File: src/rtl/sap_1_controller_sequencer_if.sv
// sap_1_controller_sequencer_if: opcode in, control word / ring state / halt flag out
interface sap_1_controller_sequencer_if;
   logic [3:0]  opcode;
   logic [11:0] CON;
   logic [5:0]  T;
   logic        HLTbar;
   modport master (input opcode, output CON, output T, output HLTbar);
   modport slave  (output opcode, input CON, input T, input HLTbar);
endinterface

File: src/rtl/sap_1_controller_sequencer.sv
// sap_1_controller_sequencer: SAP-1 six-state ring counter and control word decoder
module sap_1_controller_sequencer #(
   parameter logic [3:0] OP_LDA = 4'h0,
   parameter logic [3:0] OP_ADD = 4'h1,
   parameter logic [3:0] OP_SUB = 4'h2,
   parameter logic [3:0] OP_OUT = 4'hE,
   parameter logic [3:0] OP_HLT = 4'hF
) (
   input logic Clk,
   input logic CLRbar,
   sap_1_controller_sequencer_if.master bus
);
   typedef enum logic [5:0] {
      T1 = 6'b000001,
      T2 = 6'b000010,
      T3 = 6'b000100,
      T4 = 6'b001000,
      T5 = 6'b010000,
      T6 = 6'b100000
   } state_t;
   localparam logic [11:0] NOP = 12'h3E3;
   state_t      state, state_nxt;
   logic        halted, halted_nxt;
   logic [11:0] con;
   logic        is_add, is_sub, is_lda, mem_ref;
   assign is_lda  = bus.opcode == OP_LDA;
   assign is_add  = bus.opcode == OP_ADD;
   assign is_sub  = bus.opcode == OP_SUB;
   assign mem_ref = is_lda | is_add | is_sub;
   // ring advances on the falling edge so CON is settled for the datapath's rising edge
   always_ff @(negedge Clk or negedge CLRbar) begin
      if (!CLRbar) begin
         state  <= T1;
         halted <= 1'b0;
      end else begin
         state  <= state_nxt;
         halted <= halted_nxt;
      end
   end
   // next ring state; HLT is caught on the T3->T4 edge and freezes the ring at T4
   always_comb begin
      state_nxt  = T1;
      halted_nxt = halted;
      if (halted) state_nxt = T4;
      else begin
         case (state)
            T1: state_nxt = T2;
            T2: state_nxt = T3;
            T3: begin
               state_nxt  = T4;
               halted_nxt = bus.opcode == OP_HLT;
            end
            T4: state_nxt = T5;
            T5: state_nxt = T6;
            default: state_nxt = T1;
         endcase
      end
   end
   // control word decode; reset and halt force every strobe inactive
   always_comb begin
      con = NOP;
      case (state)
         T1: con = 12'h5E3;
         T2: con = 12'hBE3;
         T3: con = 12'h263;
         T4: con = mem_ref ? 12'h1A3 : (bus.opcode == OP_OUT) ? 12'h3F2 : NOP;
         T5: con = is_lda ? 12'h2C3 : (is_add | is_sub) ? 12'h2E1 : NOP;
         T6: con = is_add ? 12'h3C7 : is_sub ? 12'h3CF : NOP;
         default: con = NOP;
      endcase
      if (!CLRbar || halted) con = NOP;
   end
   assign bus.CON    = con;
   assign bus.T      = state;
   assign bus.HLTbar = ~halted;
endmodule
File: src/flat_wrapper.sv
// flat-port wrapper written by rule: the top's interface ports become plain ports
module sap_1_controller_sequencer_flat 
#(
   parameter logic [3:0] OP_LDA = 4'h0,
   parameter logic [3:0] OP_ADD = 4'h1,
   parameter logic [3:0] OP_SUB = 4'h2,
   parameter logic [3:0] OP_OUT = 4'hE,
   parameter logic [3:0] OP_HLT = 4'hF
)
  (Clk, CLRbar, bus_opcode, bus_CON, bus_T, bus_HLTbar);
  sap_1_controller_sequencer_if bus_i ();
  input logic Clk;
  input logic CLRbar;
  input wire logic [$bits(bus_i.opcode)-1:0] bus_opcode;
  output wire logic [$bits(bus_i.CON)-1:0] bus_CON;
  output wire logic [$bits(bus_i.T)-1:0] bus_T;
  output wire logic [$bits(bus_i.HLTbar)-1:0] bus_HLTbar;
  assign bus_i.opcode = bus_opcode;
  assign bus_CON = bus_i.CON;
  assign bus_T = bus_i.T;
  assign bus_HLTbar = bus_i.HLTbar;
  sap_1_controller_sequencer #(.OP_LDA(OP_LDA), .OP_ADD(OP_ADD), .OP_SUB(OP_SUB), .OP_OUT(OP_OUT), .OP_HLT(OP_HLT)) u_core (.Clk(Clk), .CLRbar(CLRbar), .bus(bus_i));
endmodule
File: config.mk
export PLATFORM = asap7
export DESIGN_NAME = sap_1_controller_sequencer_flat
export DESIGN_NICKNAME = d
export VERILOG_FILES = /design/src/rtl/sap_1_controller_sequencer_if.sv /design/src/rtl/sap_1_controller_sequencer.sv /design/src/flat_wrapper.sv
export SDC_FILE = /design/constraint.sdc
export NUM_CORES = 1
export LEC_CHECK = 0
export BUFFER_PORTS_ARGS = -buffer_cell BUFx2_ASAP7_75t_R
export CORE_MARGIN = 1.2
export CORE_UTILIZATION = 47
export CORNER = WC
export DETAILED_ROUTE_END_ITERATION = 16
export GPL_TIMING_DRIVEN = 1
export PLACE_DENSITY = 0.88
export SYNTH_ARGS = -nofsm -noshare
export SYNTH_HDL_FRONTEND = slang
export SYNTH_SLANG_ARGS = --single-unit
export TNS_END_PERCENT = 10
File: constraint.sdc
# times in ps, capacitances in fF
create_clock -name Clk -period 340 [get_ports Clk]
set_clock_uncertainty 5 [all_clocks]
set_input_delay 34 -clock Clk [delete_from_list [all_inputs] [get_ports Clk]]
set_output_delay 34 -clock Clk [all_outputs]
set_load 1 [all_outputs]
* Word-level counts from Yosys, hierarchy flattened
Index checks and enable logic that the tools add are counted.
** Word-level totals
- RAM bits :: 0
- Memories :: 0
- Flip-flop bits (word level) :: 7
- Input bits :: 6
- Memory bits (read-only) :: 0
- Word-level logic and storage cells :: 31
- Output and inout port bits :: 19
- Bits in latches :: 0
** Cells by class
- Bitwise gates (word level) :: 4
- Equal/unequal tests :: 10
- Muxes and demuxes :: 12
- Shifts and indexed selects :: 0
- Reduce and logical (&&, ||, !) cells :: 3
- $add $sub $neg :: 0
- Magnitude comparators :: 0
- Divide/modulo/power cells :: 0
- $mul :: 0
** Operator list (count)
- 12-bit case mux with 6 select lines :: 1
- 12-bit 2-to-1 mux :: 4
- 6-bit case mux with 5 select lines :: 1
- 6-bit 2-to-1 mux :: 2
- 9-bit 2-to-1 mux :: 1
- 4-bit equality test (second input constant) :: 2
- 6-bit by 1-bit equality test with 1-bit output (second input constant) :: 1
- 6-bit by 2-bit equality test with 1-bit output (second input constant) :: 1
- 6-bit by 3-bit equality test with 1-bit output (second input constant) :: 1
- 6-bit by 4-bit equality test with 1-bit output (second input constant) :: 1
- 6-bit by 5-bit equality test with 1-bit output (second input constant) :: 1
- 6-bit equality test (second input constant) :: 1
- 5-bit 2-to-1 mux :: 1
- 4-bit by 1-bit equality test with 1-bit output (second input constant) :: 1
- 4-bit by 2-bit equality test with 1-bit output (second input constant) :: 1
- 4-bit zero test :: 1
- 1-bit bitwise OR :: 3
- 1-bit 2-to-1 mux :: 2
- 1-bit zero test :: 1
- 1-bit logical OR :: 1
- 1-bit NOT :: 1

* Depth between registers and ports, before layout
Gate-level depths: netlist of run 1.
- Depth in word-level cells :: 6
- Mapped depth :: 5
- Mapped depth without buffers :: 4

==> results.yml, run 1 <==
status:
  outcome: "finished, violations left"
  violations: "negative setup slack"
detailed_routing:
  ant_nets: 0
  dr.pass1.iters: 2
  drt_iter0_markers: 10
  viasPerCell: 5.975
  wl_per_cell_um: 1.645
  vias: 1177
  wl_um: 324
  drc_errors: 0
placed_design:
  port_buffers: 24
  dp.cells: 183
  place_ws_ps: -230.4
  dp_hpwl_um: 244.5
  dpl_cell_area_um2: 16.52
  gp_congestion: 0.4699
global_routing:
  grtUsageTotal: 0.07433
  grt_pass1_wl_um: 507
  grt_pass1_vias: 1188
  grt_max_degree: 11
  grt_overflow: 0
floorplanning:
  die_y_um: 7.400
  num_io_pins: 25
  num_rows: 17
  dieArea_um2: 54.76
  start_util: 0.5210
  die_w_um: 7.400
  coreArea_um2: 22.56
clocking:
  cts_htree_levels: 1
  clk_latency_ps: 78
  root_buffer: "BUFx2"
  cts_tree: "done"
  cts_inserted_buffers: 3
  clk_pin_slew_ps: 15
  clkSinkCount: 7
  clockBufferDepth: 2
sta:
  layout_setup_ws_ps: -307.9
  worst_pin_slew_ps: 69.30
  timing.setup.tns_ps: -4490
  relSlewSlack: 0.7834
  rsz0062_at_grt: "yes"
  final_hold_viol_count: 0
  setup_viol: 22
  finalMaxSlewViolations: 0
yosys:
  ys_types: 34
  syn-cell-area_um2: 11.75
  yosysWarningCount: 1
  synthCells: 92
  syn_area_per_cell_um2: 0.1277
  ys_ff_latch: 7
  yosysSeqAreaShare: 0.2258
worst_setup_path:
  end_kind: "output pin"
  critical_path_class: "flop to output pin"
  crit_arrival_ps: 609
  worst_r2r_path_depth: 7
  cp_max_fo: 7
  crit_required_ps: 301
  start_kind: "flop"
finish:
  final_common_cell: "BUFx2"
  nets: 170
  fin_area_um2: 18.85
  instances_no_fill: 197
  final_layout_size_suffix_gt1_frac: 0.6196
  final_cell_mix: "BUFx2 (34), BUFx6f (17), BUFx3 (13)"
  fillers: 106
  n_antenna_cell: 0
  areaGrowthSynthToFinish_pct: 60.43
power_and_ir_drop:
  powerDensity_nw_per_um2: 13460
  vdd_ir_drop_max_mv: 7.285
  p_leak_nw: 286.4
job:
  cap_violations: 0
worst_hold_path:
  hold_depth: 2
  min_path_type: "flop to flop"
metrics by stage:
step	util	power (W)	hold WS (ps)
final	0.8358	0.0002538	137.4
after global routing	0.8358	0.0002652	140.0
after CTS	0.8087	0.0002407	133.2
after detailed placement	0.7324	0.0001975	141.0
after global placement	0.7324	0.0001940	138.9
after floorplan	-	0.0001529	92.23
state kept, by name (all words and copies together), names as in the netlist:
signal,cells
u_core.halted,1
u_core.bus.T,6
cells by family (layout without fill, tap and decap cells):
logic type	after synthesis	count (layout)	synth area share
AOI/OAI and AO/OA	12	12	0.1501
xor gates and xnor gates	3	3	0.04218
buffers and inverters	18	83	0.1414
DFF	7	7	0.2258
other	1	7	0.003722
and+or+nand+nor	51	51	0.4367
per-layer routing:
layer / wire, um / global-route usage / vias up
M1: - / - / 463
M2: 102 / 0.1435 / 603
M3: 177 / 0.1678 / 94
M4: 32 / 0.02552 / 17
M5: 12 / 0.02128 / 0
M6: 0 / 0 / 0
M7: 0 / 0 / -
final timing paths:
check,end,startpoint,slack [ps]
worst max-delay path,bus_CON[6],u_core.bus.T[5]$_DFF_NN0_,-308
worst min-delay path,u_core.bus.T[4]$_DFF_NN0_,u_core.halted$_DFF_NN0_,137
worst max register to register,u_core.bus.T[0]$_DFF_NN1_,u_core.bus.T[5]$_DFF_NN0_,-58
worst min register to register,u_core.bus.T[4]$_DFF_NN0_,u_core.halted$_DFF_NN0_,137
max in group asynchronous,u_core.bus.T[0]$_DFF_NN1_,CLRbar,140
min in group asynchronous,u_core.bus.T[0]$_DFF_NN1_,CLRbar,150
where the power goes:
group	switching (W)	internal (W)
clock	0.0000126	0.0000103
combinational	0.0000855	0.000115
sequential	0.00000481	0.0000255
total	0.000103	0.000151
Yosys cell counts, drive strengths merged:
master	instances	area share
AND2	10	0.074
AND3	10	0.074
AND4	8	0.072
AND5	1	0.0099
AO21	2	0.015
AO211	2	0.040
AO31	1	0.020
AOI21	1	0.0099
AOI211	1	0.015
BUF	6	0.089
DFFASRHQN	7	0.23
INV	12	0.052
NAND2	2	0.015
NAND3	2	0.038
NOR2	3	0.022
OA21	1	0.0087
OA211	1	0.0099
OA22	1	0.012
OAI21	2	0.020
OR2	2	0.015
OR3	4	0.030
OR4	6	0.055
OR5	3	0.031
TIEHI	1	0.0037
XNOR2	1	0.015
XOR2	2	0.027
area by class of cell:
cell class / count / area, um2 / share of cell area
Clock inverter: 8 / 0.3499 / 0.01856
Inverter: 11 / 0.6853 / 0.03635
Clock buffer: 3 / 0.2187 / 0.01160
Tie cell: 7 / 0.3062 / 0.01624
Multi-Input combinational cell: 66 / 7.771 / 0.4122
Sequential cell: 7 / 2.654 / 0.1408
Tap cell: 34 / 0.9914 / 0.05259
Timing Repair Buffer: 61 / 5.876 / 0.3117
critical path, stage by stage, from the launching register on:
cell and delay [ps]:
DFFASRHQNx1 86, BUFx6f 38, NAND3x2 20, OR4x1 72, AND4x1 35, OR5x2 77, BUFx3 32
what timing repair did:
action                                  CTS  global route
gates cloned                              0             0
endpoints found under the setup margin   22            25
setup buffers                             3             1
pin swaps                                10             2
gates resized for setup                  37            15
hold buffers                              0             0
Note: power is estimated with default switching activity, not from simulation.
==> inputs of run 2 (changes only) <==
- BUFFER_PORTS_ARGS: -buffer_cell BUFx2_ASAP7_75t_R -> -buffer_cell BUFx4_ASAP7_75t_R
- CORE_UTILIZATION: 47 -> 49
- CTS_BUF_LIST: not set -> BUFx8_ASAP7_75t_R
- PLACE_DENSITY: 0.88 -> 0.91
==> run 2 against run 1 <==
Against the previous run:
- the run still ends with negative setup slack unresolved
- critical path type unchanged
- sequential share of layout area decreased by 0.70 points
- sequential power rose by 3%
- global-route usage about the same
- cell count shrank 0.51%
- combinational power increased by 7%
- non-clock buffer count fell by 1
- count of clock-buffer cells in the layout unchanged
- core utilization rose by 6.4 points
- die area decreased by 2.8%
- critical endpoint is now bus_CON[0]
==> results.yml, run 2 (synthesis results as in run 1) <==
clocking:
  clockBufferDepth: 2
  clk_pin_slew_ps: 18
  clk_latency_ps: 86
  cts_inserted_buffers: 3
  cts_hold_buf: 0
  root_buffer: "BUFx8"
  clkSinkCount: 7
  cts_tree: "done"
  cts_htree_levels: 1
placed_design:
  dp_hpwl_um: 228.6
  dp.cells: 180
  gp_congestion: 0.4812
  port_buffers: 24
  place_ws_ps: -241.5
detailed_routing:
  drc_errors: 0
  wl_per_cell_um: 1.709
  wl_um: 335
  vias: 1185
  drt_iter0_markers: 5
  viasPerCell: 6.046
  dr.pass1.iters: 2
  ant_nets: 0
global_routing:
  grt_overflow: 0
  grt_pass1_wl_um: 499
  grt_pass1_vias: 1168
  grt_max_degree: 10
  grtUsageTotal: 0.07476
floorplanning:
  dieArea_um2: 53.25
  num_io_pins: 25
  die_w_um: 7.297
  die_y_um: 7.297
  coreArea_um2: 22.06
  num_rows: 17
  start_util: 0.5327
finish:
  final_cell_mix: "BUFx6f (19), BUFx2 (15), INVx1 (13), BUFx4 (13), AND2x2 (8)"
  largest_reg_flops: 6
  final_layout_size_suffix_gt1_frac: 0.6111
  areaGrowthSynthToFinish_pct: 68.87
  instances_no_fill: 196
  final_common_cell: "BUFx6f"
  nets: 169
  n_antenna_cell: 0
power_and_ir_drop:
  vdd_ir_drop_max_mv: 6.457
  finalPower_w: 0.0002875
  powerDensity_nw_per_um2: 14490
  p_leak_nw: 326.4
worst_setup_path:
  end_kind: "output pin"
  crit_required_ps: 301
  crit_arrival_ps: 626
  path_buf_inv: 2
  r2r_slack_ps: -65
  start_kind: "flop"
  r2r_start: "u_core.bus.T[4]$_DFF_NN0_"
  critical_path.max_stage_delay_ps: 122
  critical_path_class: "flop to output pin"
  cp_max_fo: 6
  critical-path-top-delay-family: "simple AND/OR/NAND/NOR gates"
  worst_r2r_path_depth: 8
  critPathSlowestCell: "DFFASRHQNx1"
  rr_endpoint: "u_core.bus.T[0]$_DFF_NN1_"
  cp_cell_sequence: "AND4x2, BUFx3, AO31x2, OR2x2, OR4x1, BUFx4f"
sta:
  finalMaxSlewViolations: 0
  layout_setup_ws_ps: -324.5
  setup_viol: 24
  rsz0062_at_grt: "yes"
  relSlewSlack: 0.7144
  holdWs_ps: 114.7
  final_hold_viol_count: 0
  worst_pin_slew_ps: 91.41
worst_hold_path:
  min_path_type: "input port to async pin"
status:
  outcome: "finished, violations left"
  violations: "negative setup slack"
job:
  cap_violations: 0
## run 2: how the worst max path moves through the flow
stage | startpoint | to | cells past startpoint
floorplan | u_core.bus.T[5]$_DFF_NN0_ | bus_CON[5] | 5
global placement | u_core.bus.T[4]$_DFF_NN0_ | bus_CON[5] | 6
detailed placement | u_core.bus.T[5]$_DFF_NN0_ | bus_CON[5] | 7
CTS | u_core.bus.T[1]$_DFF_NN0_ | bus_CON[6] | 6
global route | u_core.bus.T[0]$_DFF_NN1_ | bus_CON[0] | 6
finish | u_core.bus.T[0]$_DFF_NN1_ | bus_CON[0] | 6
## run 2: area by class of cell
type | instances | area [um2]
fillers | 74 | 2.216
inverters | 11 | 0.6998
well taps | 34 | 0.9914
repair buffers | 60 | 6.648
flip-flops and latches | 7 | 2.654
clock inverters | 8 | 0.3499
tie cells | 7 | 0.3062
multi-input cells | 66 | 7.669
clock buffers | 3 | 0.5249
## run 2: metal layers
| metal | wire length, um | share of wire | track usage | vias to the layer above |
|---|---|---|---|---|
| M7 | 0 | 0 | 0 | - |
| M3 | 188 | 0.56 | 0.1768 | 81 |
| M6 | 0 | 0 | 0 | 0 |
| M1 | - | - | - | 461 |
| M2 | 109 | 0.33 | 0.1408 | 628 |
| M4 | 29 | 0.087 | 0.02354 | 15 |
| M5 | 8 | 0.024 | 0.01750 | 0 |
## run 2: metrics by stage
stage               instance area [um2]  setup TNS [ps]    util
global route                      19.84           -5129  0.8995
CTS                               19.16           -4731  0.8685
finish                            19.84           -4894  0.8995
global placement                  16.97           -3169  0.7693
detailed placement                16.97           -3252  0.7693
floorplan                         11.98           -2229       -
## run 2: where the power goes
part | switching, W | total (W) | internal (W) | leakage, nW
logic | 0.0000879 | 0.000216 | 0.000127 | 299
registers | 0.00000561 | 0.0000312 | 0.0000256 | 14.3
clock network | 0.0000138 | 0.0000405 | 0.0000267 | 12.7
## run 2: timing repair
action,4_1_cts,5_1_grt
resized for setup,44,13
cloned,0,0
setup buffers,2,4
endpoints found under the setup margin,24,24
pin swaps,8,7
==> inputs of run 3 (changes only) <==
- HOLD_SLACK_MARGIN: not set -> 5.0
- clock period: 340 -> 590 ps (I/O delays scaled with it)
==> run 3 against run 2 <==
Against the previous run:
- the flow still finishes with violations (negative setup slack)
- count of clock-buffer cells in the layout stayed put
- non-clock buffer count is 4 lower
- via count is 5.2% lower
==> results.yml, run 3 (synthesis results as in run 1) <==
status:
  outcome: "finished, violations left"
  violations: "negative setup slack"
clocking:
  cts_htree_levels: 1
  cts_hold_buf: 0
  clk_pin_slew_ps: 15
  cts_inserted_buffers: 3
  root_buffer: "BUFx8"
  clockBufferDepth: 2
  clk_latency_ps: 86
  clkSinkCount: 7
  cts_tree: "done"
global_routing:
  grt_pass1_wl_um: 491
  grtUsageTotal: 0.07421
  grt_pass1_vias: 1161
  grt_max_degree: 10
  grt_overflow: 0
placed_design:
  gp_congestion: 0.4894
  dpl_cell_area_um2: 16.91
  port_buffers: 24
  dp_hpwl_um: 241.8
  place_ws_ps: -147.5
worst_setup_path:
  crit_arrival_ps: 751
  cp_max_fo: 8
  crit_required_ps: 526
  cp_cell_sequence: "BUFx6f, XNOR2x1, AO21x1, OA211x2, OR5x1, BUFx4f"
  critical-path-top-delay-family: "compound AO/OA/AOI/OAI gates"
  critical_path.max_stage_delay_ps: 95
  path_buf_inv: 2
  critical_path_class: "flop to output pin"
  start_kind: "flop"
  end_kind: "output pin"
  critPathSlowestCell: "DFFASRHQNx1"
sta:
  rsz0062_at_grt: "yes"
  holdWs_ps: 144.0
  layout_setup_ws_ps: -225.1
  timing.setup.tns_ps: -2834
  final_hold_viol_count: 0
  finalMaxSlewViolations: 0
  worst_pin_slew_ps: 96.27
  setup_viol: 19
  relSlewSlack: 0.6992
floorplanning:
  start_util: 0.5327
  num_io_pins: 25
  die_y_um: 7.297
  die_w_um: 7.297
  dieArea_um2: 53.25
  coreArea_um2: 22.06
  num_rows: 17
finish:
  areaGrowthSynthToFinish_pct: 61.17
  fin_util: 0.8586
  final_cell_mix: "BUFx6f (16), BUFx2 (16), INVx1 (12), BUFx4 (12), AND2x2 (9)"
  fin_area_um2: 18.94
  n_antenna_cell: 0
  nets: 165
  final_layout_size_suffix_gt1_frac: 0.6076
  fillers: 85
  largest_reg_flops: 6
power_and_ir_drop:
  powerDensity_nw_per_um2: 8186
  vdd_ir_drop_max_mv: 4.039
  p_leak_nw: 300.9
detailed_routing:
  dr.pass1.iters: 2
  viasPerCell: 5.849
  wl_um: 306
  ant_nets: 0
  drc_errors: 0
  drt_iter0_markers: 44
  wl_per_cell_um: 1.594
  vias: 1123
job:
  cap_violations: 0
worst_hold_path:
  min_path_type: "flop to flop"
## run 3: power by group
part / switching [W] / internal, W / leakage [nW]
sequential: 0.00000413 / 0.0000147 / 14.3
combinational: 0.0000464 / 0.0000653 / 273
clock: 0.00000849 / 0.0000157 / 13.4
## run 3: tightest hold or removal path: stages (launching register included)
cell         delay (ps)
DFFASRHQNx1          94
BUFx3                43
AND2x2               33
## run 3: area by class of cell
class                      count  area (um2)  area share
clock buffer                   3      0.5249     0.02771
clock inverter                 8      0.3791     0.02002
multi-input combinational     66       7.552      0.3988
sequential                     7       2.654      0.1401
inverter                      11      0.6415     0.03387
timing repair buffer          56       5.890      0.3110
tie                            7      0.3062     0.01617
tap                           34      0.9914     0.05235
## run 3: per-stage QoR
stage          total power, W  instances
4_1_cts             0.0001523        192
3_3_place_gp        0.0001161        180
6_report            0.0001550        192
2_1_floorplan      0.00008819         98
3_5_place_dp        0.0001182        180
5_1_grt             0.0001611        192
## run 3: per-layer routing
| layer | up-vias | routed length, um | global-route usage |
|---|---|---|---|
| M7 | - | 0 | 0 |
| M3 | 72 | 168 | 0.1724 |
| M2 | 582 | 97 | 0.1374 |
| M1 | 453 | - | - |
| M6 | 0 | 0 | 0 |
| M4 | 16 | 29 | 0.02354 |
| M5 | 0 | 10 | 0.02417 |
## run 3: what timing repair did
action / CTS / global route
resized for setup: 36 / 8
hold endpoints to repair: 0 / 0
gates cloned: 0 / 0
setup buffers: 2 / 0
endpoints found under the setup margin: 19 / 19
pin swaps: 10 / 2
## run 3: final timing paths
kind,start,to,depth (start not counted),slack (ps)
worst min-delay path,u_core.halted$_DFF_NN0_,u_core.bus.T[4]$_DFF_NN0_,2,144
max in group asynchronous,CLRbar,u_core.bus.T[0]$_DFF_NN1_,1,278
min in group asynchronous,CLRbar,u_core.halted$_DFF_NN0_,1,265
worst max-delay path,u_core.bus.T[5]$_DFF_NN0_,bus_CON[5],6,-225
worst max register to register,u_core.bus.T[3]$_DFF_NN0_,u_core.bus.T[0]$_DFF_NN1_,7,152
worst min register to register,u_core.halted$_DFF_NN0_,u_core.bus.T[4]$_DFF_NN0_,2,144
